[config.mk]
export PLATFORM = asap7
export DESIGN_NAME = lpm_inv_skid
export DESIGN_NICKNAME = d
export VERILOG_FILES = /design/src/rtl/lpm_inv_skid.sv
export SDC_FILE = /design/constraint.sdc
export NUM_CORES = 1
export LEC_CHECK = 0
export ABC_CLOCK_PERIOD_IN_PS = 160
export BUFFER_PORTS_ARGS = -buffer_cell BUFx2_ASAP7_75t_R
export CORE_AREA = 1 1 5.1 5.3
export CORNER = BC
export DETAILED_ROUTE_END_ITERATION = 12
export DIE_AREA = 0 0 6.1 6.3
export PLACE_DENSITY_LB_ADDON = 0.25
export SLEW_MARGIN = 25
export SYNTH_ARGS = -nofsm -noshare
export SYNTH_HDL_FRONTEND = slang
export SYNTH_SLANG_ARGS = --single-unit
[constraint.sdc]
# times in ps, capacitances in fF
create_clock -name clock -period 160 [get_ports clock]
set_clock_uncertainty 10 [all_clocks]
set_input_delay 0 -clock clock [delete_from_list [all_inputs] [get_ports clock]]
set_output_delay 0 -clock clock [all_outputs]
set_load 5 [all_outputs]
[src/rtl/lpm_inv_skid.sv]
// lpm_inv_skid: two-entry skid buffer that stores each accepted word, optionally
// bit-inverted, and presents it on a registered ready/valid output.
// The head register M drives result. The skid register S catches the one word
// that can arrive while the head is stalled by the downstream side.
module lpm_inv_skid #(
  parameter string lpm_type   = "lpm_inv_skid",
  parameter int    lpm_width  = 1,
  parameter string lpm_invert = "ON",
  parameter string lpm_hint   = "UNUSED"
) (
  input  logic                 clock,
  input  logic                 aclr_n,
  input  logic                 sclr,
  input  logic                 data_valid,
  input  logic [lpm_width-1:0] data,
  output logic                 data_ready,
  output logic                 result_valid,
  output logic [lpm_width-1:0] result,
  input  logic                 result_ready,
  output logic [1:0]           usedw
);

  // Reject configurations that cannot be built. The identification strings
  // only need to be non-empty.
  if ((lpm_width < 1) || (lpm_type == "") || (lpm_hint == "")) begin : g_cfg_error
    $error("lpm_inv_skid: lpm_width must be >= 1 and identification strings non-empty");
  end

  localparam bit INVERT = (lpm_invert == "ON");

  // The occupancy state doubles as the usedw encoding.
  typedef enum logic [1:0] {
    ST_EMPTY = 2'd0,
    ST_ONE   = 2'd1,
    ST_FULL  = 2'd2
  } state_e;

  state_e                 state_q, state_d;
  logic [lpm_width-1:0]   m_q, m_d;
  logic [lpm_width-1:0]   s_q, s_d;
  logic                   result_valid_q, result_valid_d;
  logic                   push;
  logic                   pop;

  // Data transform applied on the way into storage, never on the way out.
  function automatic logic [lpm_width-1:0] f_map(input logic [lpm_width-1:0] x);
    if (INVERT) begin
      f_map = ~x;
    end else begin
      f_map = x;
    end
  endfunction

  // data_ready is the only combinational output. It is forced low while the
  // asynchronous clear is active, so nothing is accepted during reset.
  assign data_ready = aclr_n & (state_q != ST_FULL);
  assign push       = data_valid & data_ready;
  assign pop        = result_valid_q & result_ready;

  // Next-state and datapath selection. sclr wins over any push or pop. A word
  // popped in the sclr cycle has already been delivered. A word pushed in the
  // sclr cycle is discarded. M and S load only on a push (or on the S->M move),
  // so an idle or X data bus never reaches storage.
  always_comb begin
    state_d = state_q;
    m_d     = m_q;
    s_d     = s_q;
    if (sclr) begin
      state_d = ST_EMPTY;
      m_d     = '0;
      s_d     = '0;
    end else begin
      case (state_q)
        ST_EMPTY: begin
          if (push) begin
            m_d     = f_map(data);
            state_d = ST_ONE;
          end else begin
            state_d = ST_EMPTY;
          end
        end
        ST_ONE: begin
          if (push && pop) begin
            m_d     = f_map(data);
            state_d = ST_ONE;
          end else if (push) begin
            s_d     = f_map(data);
            state_d = ST_FULL;
          end else if (pop) begin
            // M keeps its last value. It is simply no longer marked valid.
            state_d = ST_EMPTY;
          end else begin
            state_d = ST_ONE;
          end
        end
        ST_FULL: begin
          if (pop) begin
            m_d     = s_q;
            state_d = ST_ONE;
          end else begin
            state_d = ST_FULL;
          end
        end
        default: begin
          // Unreachable encoding: recover to a clean empty buffer.
          state_d = ST_EMPTY;
          m_d     = '0;
          s_d     = '0;
        end
      endcase
    end
    result_valid_d = (state_d != ST_EMPTY);
  end

  // State and storage registers, cleared immediately by aclr_n.
  always_ff @(posedge clock or negedge aclr_n) begin
    if (!aclr_n) begin
      state_q        <= ST_EMPTY;
      m_q            <= '0;
      s_q            <= '0;
      result_valid_q <= 1'b0;
    end else begin
      state_q        <= state_d;
      m_q            <= m_d;
      s_q            <= s_d;
      result_valid_q <= result_valid_d;
    end
  end

  assign result       = m_q;
  assign result_valid = result_valid_q;
  assign usedw        = state_q;

endmodule

-- Word level (Yosys, flattened, before mapping)
Index checks and enable logic that the tools add are counted.
- equal/unequal tests: 9
- multiplexer cells: 15
- bitwise logic cells: 4
- reduce and logical (&&, ||, !) cells: 6
- operator list (cell ; number):
    3-bit inequality test, second input constant ; 5
    1-bit two-way mux ; 8
    2-bit two-way mux ; 4
    2-bit one-hot mux with 3 select lines ; 1
    3-bit AND reduction ; 2
    1-bit AND ; 3
    1-bit one-hot mux with 3 select lines ; 1
    2-bit by 1-bit equality test with 1-bit output, second input constant ; 1
    2-bit equality test, second input constant ; 1
    2-bit logical NOT ; 1
    2-bit by 1-bit inequality test with 1-bit output, second input constant ; 1
    2-bit inequality test, second input constant ; 1
    1-bit one-hot mux with 2 select lines ; 1
    2-bit nonzero test ; 1
    2-bit OR reduction ; 1
    1-bit logical AND ; 1
    1-bit inverter ; 1
- register bits: 5
- bits of input ports: 6
- output and inout bits: 5
- logic and storage cells: 38

-- Depth between registers and ports, before layout
- depth in word-level cells: 8
- depth in mapped cells: 5
- mapped depth without buffers: 4

-- Worst setup path before layout
OpenSTA, ideal clock, no wires.
- path kind: register to register
- from: reg result_valid_q (netlist: result_valid)
- to: reg s_q
- library setup time: 15.0 ps
- data arrival time: 132.1 ps
- required time: 135.0 ps
- setup slack: 2.9 ps
- stages on the path, launching flop included: 6
- path buffers: 1
- clock period less this slack: 157.1 ps
- cells stage by stage: DFFASRHQNx1 > INVx4 > AO21x1 > BUFx6f > OR5x1 > AOI21x1
- word-level cells in the longest chain between the ends: 4
- RTL lines (what ; line ; source):
    start: declaration ; 41 ; logic result_valid_q, result_valid_d;
    start signal: assignment ; 126 ; result_valid_q <= result_valid_d;
    1-bit AND ; 58 ; assign pop = result_valid_q & result_ready;
    1-bit logical AND ; 83 ; if (push && pop) begin
    3-bit inequality test (no line) ; - ;
    3-bit AND reduction (no line) ; - ;
    end signal: assignment ; 120 ; s_q <= '0;
    end signal: assignment ; 125 ; s_q <= s_d;
    end: declaration ; 40 ; logic [lpm_width-1:0] s_q, s_d;
No other way between the ends.
A chain may end at the register's enable or synchronous reset.

-- Worst setup path after layout
- from: reg state_q[0] (netlist: usedw[0])
- to: out data_ready
- word-level cells in the longest chain between the ends: 2
- RTL lines (what ; line ; source):
    start: declaration ; 38 ; state_e state_q, state_d;
    start signal: assignment ; 123 ; state_q <= state_d;
    2-bit inequality test ; 56 ; assign data_ready = aclr_n & (state_q != ST_FULL);
    1-bit AND ; 56 ;
    end: declaration ; 16 ; output logic data_ready,
No other way between the ends.

==> flow_summary.yaml <==
run_status:
  status: "completed"
layout:
  area_delta_synth_final_pct: 70.2
  finalNonFillerCells: 101
  fin_nets: 78
  layout-drive-gt1-share_pct: 59.2
  diodes: 0
  fill_cells: 101
synth:
  syn_avg_cell_area_um2: 0.140
  synth-seq-area-share_pct: 38.7
  synth.distinct_cells: 19
  async_reset_ff_share_pct: 100
  synthCells: 35
  ys_ff_latch: 5
  synth_area_um2: 4.90
  yosys_warnings: 1
  synth_top_flop_cell: "DFFASRHQNx1"
drt:
  viasPerCell: 4.93
  drt_wl_total_um: 110
  first_pass_iters: 2
  drtIter0Drc: 1
  remaining_drc_errors: 0
  num_vias: 498
  ant_nets: 0
  wl_per_cell_um: 1.09
worst_setup_path:
  cp-end-kind: "output port"
  max_stage_delay_ps: 46
  crit_family: "flip-flops"
  crit_slowest_cell: "DFFASRHQNx1"
  r2r_slack_ps: 10
  crit_chain: "BUFx3, NAND2x1, AND2x2, BUFx2"
  cp-start-kind: "register"
  critical_path_class: "register to output port"
  cp_data_required_time_ps: 150
  path_buf_inv: 2
  cp.arrival_ps: 145
  crit_fanout: 3
timing:
  rsz0062_at_grt: "no"
  fmax_mhz: 6460
  final_max_slew_viol_count: 0
  fin_crit_ps: 155
  setup_viol: 0
  fin_ws_ps: 5.11
  period_share_pct: 96.8
  tns_ps: 0
  max-slew-margin-rel_pct: 87.9
  hold_viol: 0
  tightest_slew_ps: 38.8
clock_tree:
  insertion_delay_ps: 26
  numCtsBuffers: 3
  cts_root_buffer: "BUFx2"
  clockBufferDepth: 2
  cts_tree: "built"
  clk_pin_slew_worst_paths_ps: 10
  cts_num_sinks: 5
  cts-resized-gates: 0
  h-tree-depth: 1
place:
  place.gp.congestion: 0.457
  dp_hpwl_um: 81.3
  placed_cells: 85
  io_buffers: 10
  dpl_worst_slack_ps: 8.48
global_route:
  grt_pass1_wl_um: 175
  grt_max_degree: 7
  grt.overflow.total: 0
  first_global_vias: 459
  grt_use_total_pct: 3.70
power_and_ir_drop:
  power_density_nw_per_um2: 18100
  p_leak_nw: 4.32
  vdd_drop_max_mv: 4.40
floorplanning:
  row_count: 15
  die_w_um: 6.10
  die_h_um: 6.30
  die_area_um2: 38.4
  boundaryPins: 11
  core_um2: 16.4
  initial_core_util_pct: 29.9
flow_run:
  cap_violations: 0
hold_path:
  hold_path_class: "input port to register"
-- synth_stat cells, types with 2 or more instances --
cell	instances	area share, %
AO21x1	4	7.1
DFFASRHQNx1	5	39
INVx2	2	2.4
AND3x1	2	3.6
OAI21x1	2	4.8
INVx1	2	1.8
AOI21x1	3	7.1
OA211x2	2	4.8
OA21x2	2	4.2
NAND2x1	2	3.6
-- layout make-up --
cell class	count	area (um2)	area share (%)
clock buffers	4	0.292	3.50
inverters	5	0.292	3.50
multi-input cells	23	2.52	30.2
flip-flops and latches	5	1.90	22.7
well taps	30	0.875	10.5
tie cells	5	0.219	2.62
repair buffers	29	2.25	26.9
-- through the flow --
step	hold slack, ps	power, mW	instance area (um2)	utilization [%]
3_5_place_dp	-4.73	0.0912	7.14	43.6
3_3_place_gp	-4.74	0.0912	7.14	43.6
6_report	1.67	0.151	8.34	50.8
2_1_floorplan	-26.9	0.0734	5.07	-
5_1_grt	1.93	0.156	8.34	50.8
4_1_cts	1.46	0.150	8.16	49.8
-- cell families (layout without fill, tap and decap cells) --
logic type      count (synthesis)  in the layout  synth area share, %
compound gates                 16             16                 36.9
xor+xnor                        1              1                 3.27
flops                           5              5                 38.7
buf+inv                         6             38                 8.93
other cells                     1              5                0.893
simple gates                    6              6                 11.3
-- metal layers --
layer / wire length, um / GRT usage, % / up-vias
M1: - / - / 191
M2: 39 / 7.22 / 278
M3: 54 / 7.40 / 22
M4: 12 / 2.29 / 7
M5: 4 / 1.20 / 0
M6: 0 / 0 / 0
M7: 0 / 0 / -
-- what timing repair did --
action,4_1_cts,5_1_grt
setup buffers,0,2
hold endpoints to repair,9,0
endpoints found under the setup margin,0,1
hold buffers,10,0
-- sequential cells by signal (all words and copies together) (netlist names) --
signal / count
result: 1
usedw: 2
s_q: 1
result_valid: 1
-- final timing paths --
path,startpoint,endpoint,cells after the start
max,usedw[0]$_DFF_PN0_,data_ready,4
min,data,result$_DFFE_PN0P_,4
max reg2reg,result_valid$_DFF_PN0_,usedw[0]$_DFF_PN0_,4
min reg2reg,s_q$_DFFE_PN0P_,s_q$_DFFE_PN0P_,3
max in group asynchronous,aclr_n,usedw[0]$_DFF_PN0_,5
min in group asynchronous,aclr_n,result$_DFFE_PN0P_,5
-- cell usage in the layout, fill, tap and decap left out --
cell type	count
AND2x2	1
AND3x1	2
AO21x1	4
AO221x1	1
AOI21x1	3
AOI22x1	1
BUFx2	24
BUFx3	9
DFFASRHQNx1	5
INVx1	2
INVx2	2
INVx4	1
NAND2x1	2
OA211x2	2
OA21x2	2
OAI21x1	2
OAI22x1	1
OR5x1	1
TIEHIx1	5
XOR2x2	1
-- power by group --
group	switching (mW)	internal [mW]
logic	0.0302	0.0310
clock network	0.0201	0.0328
registers	0.00254	0.0343
total	0.0529	0.0981
-- worst min-delay path: cells and delay by family --
family,cells,cell delay [ps]
AO/OA/AOI/OAI,2,26
buffers and inverters,2,23
Power figures use the tool's default switching activity.
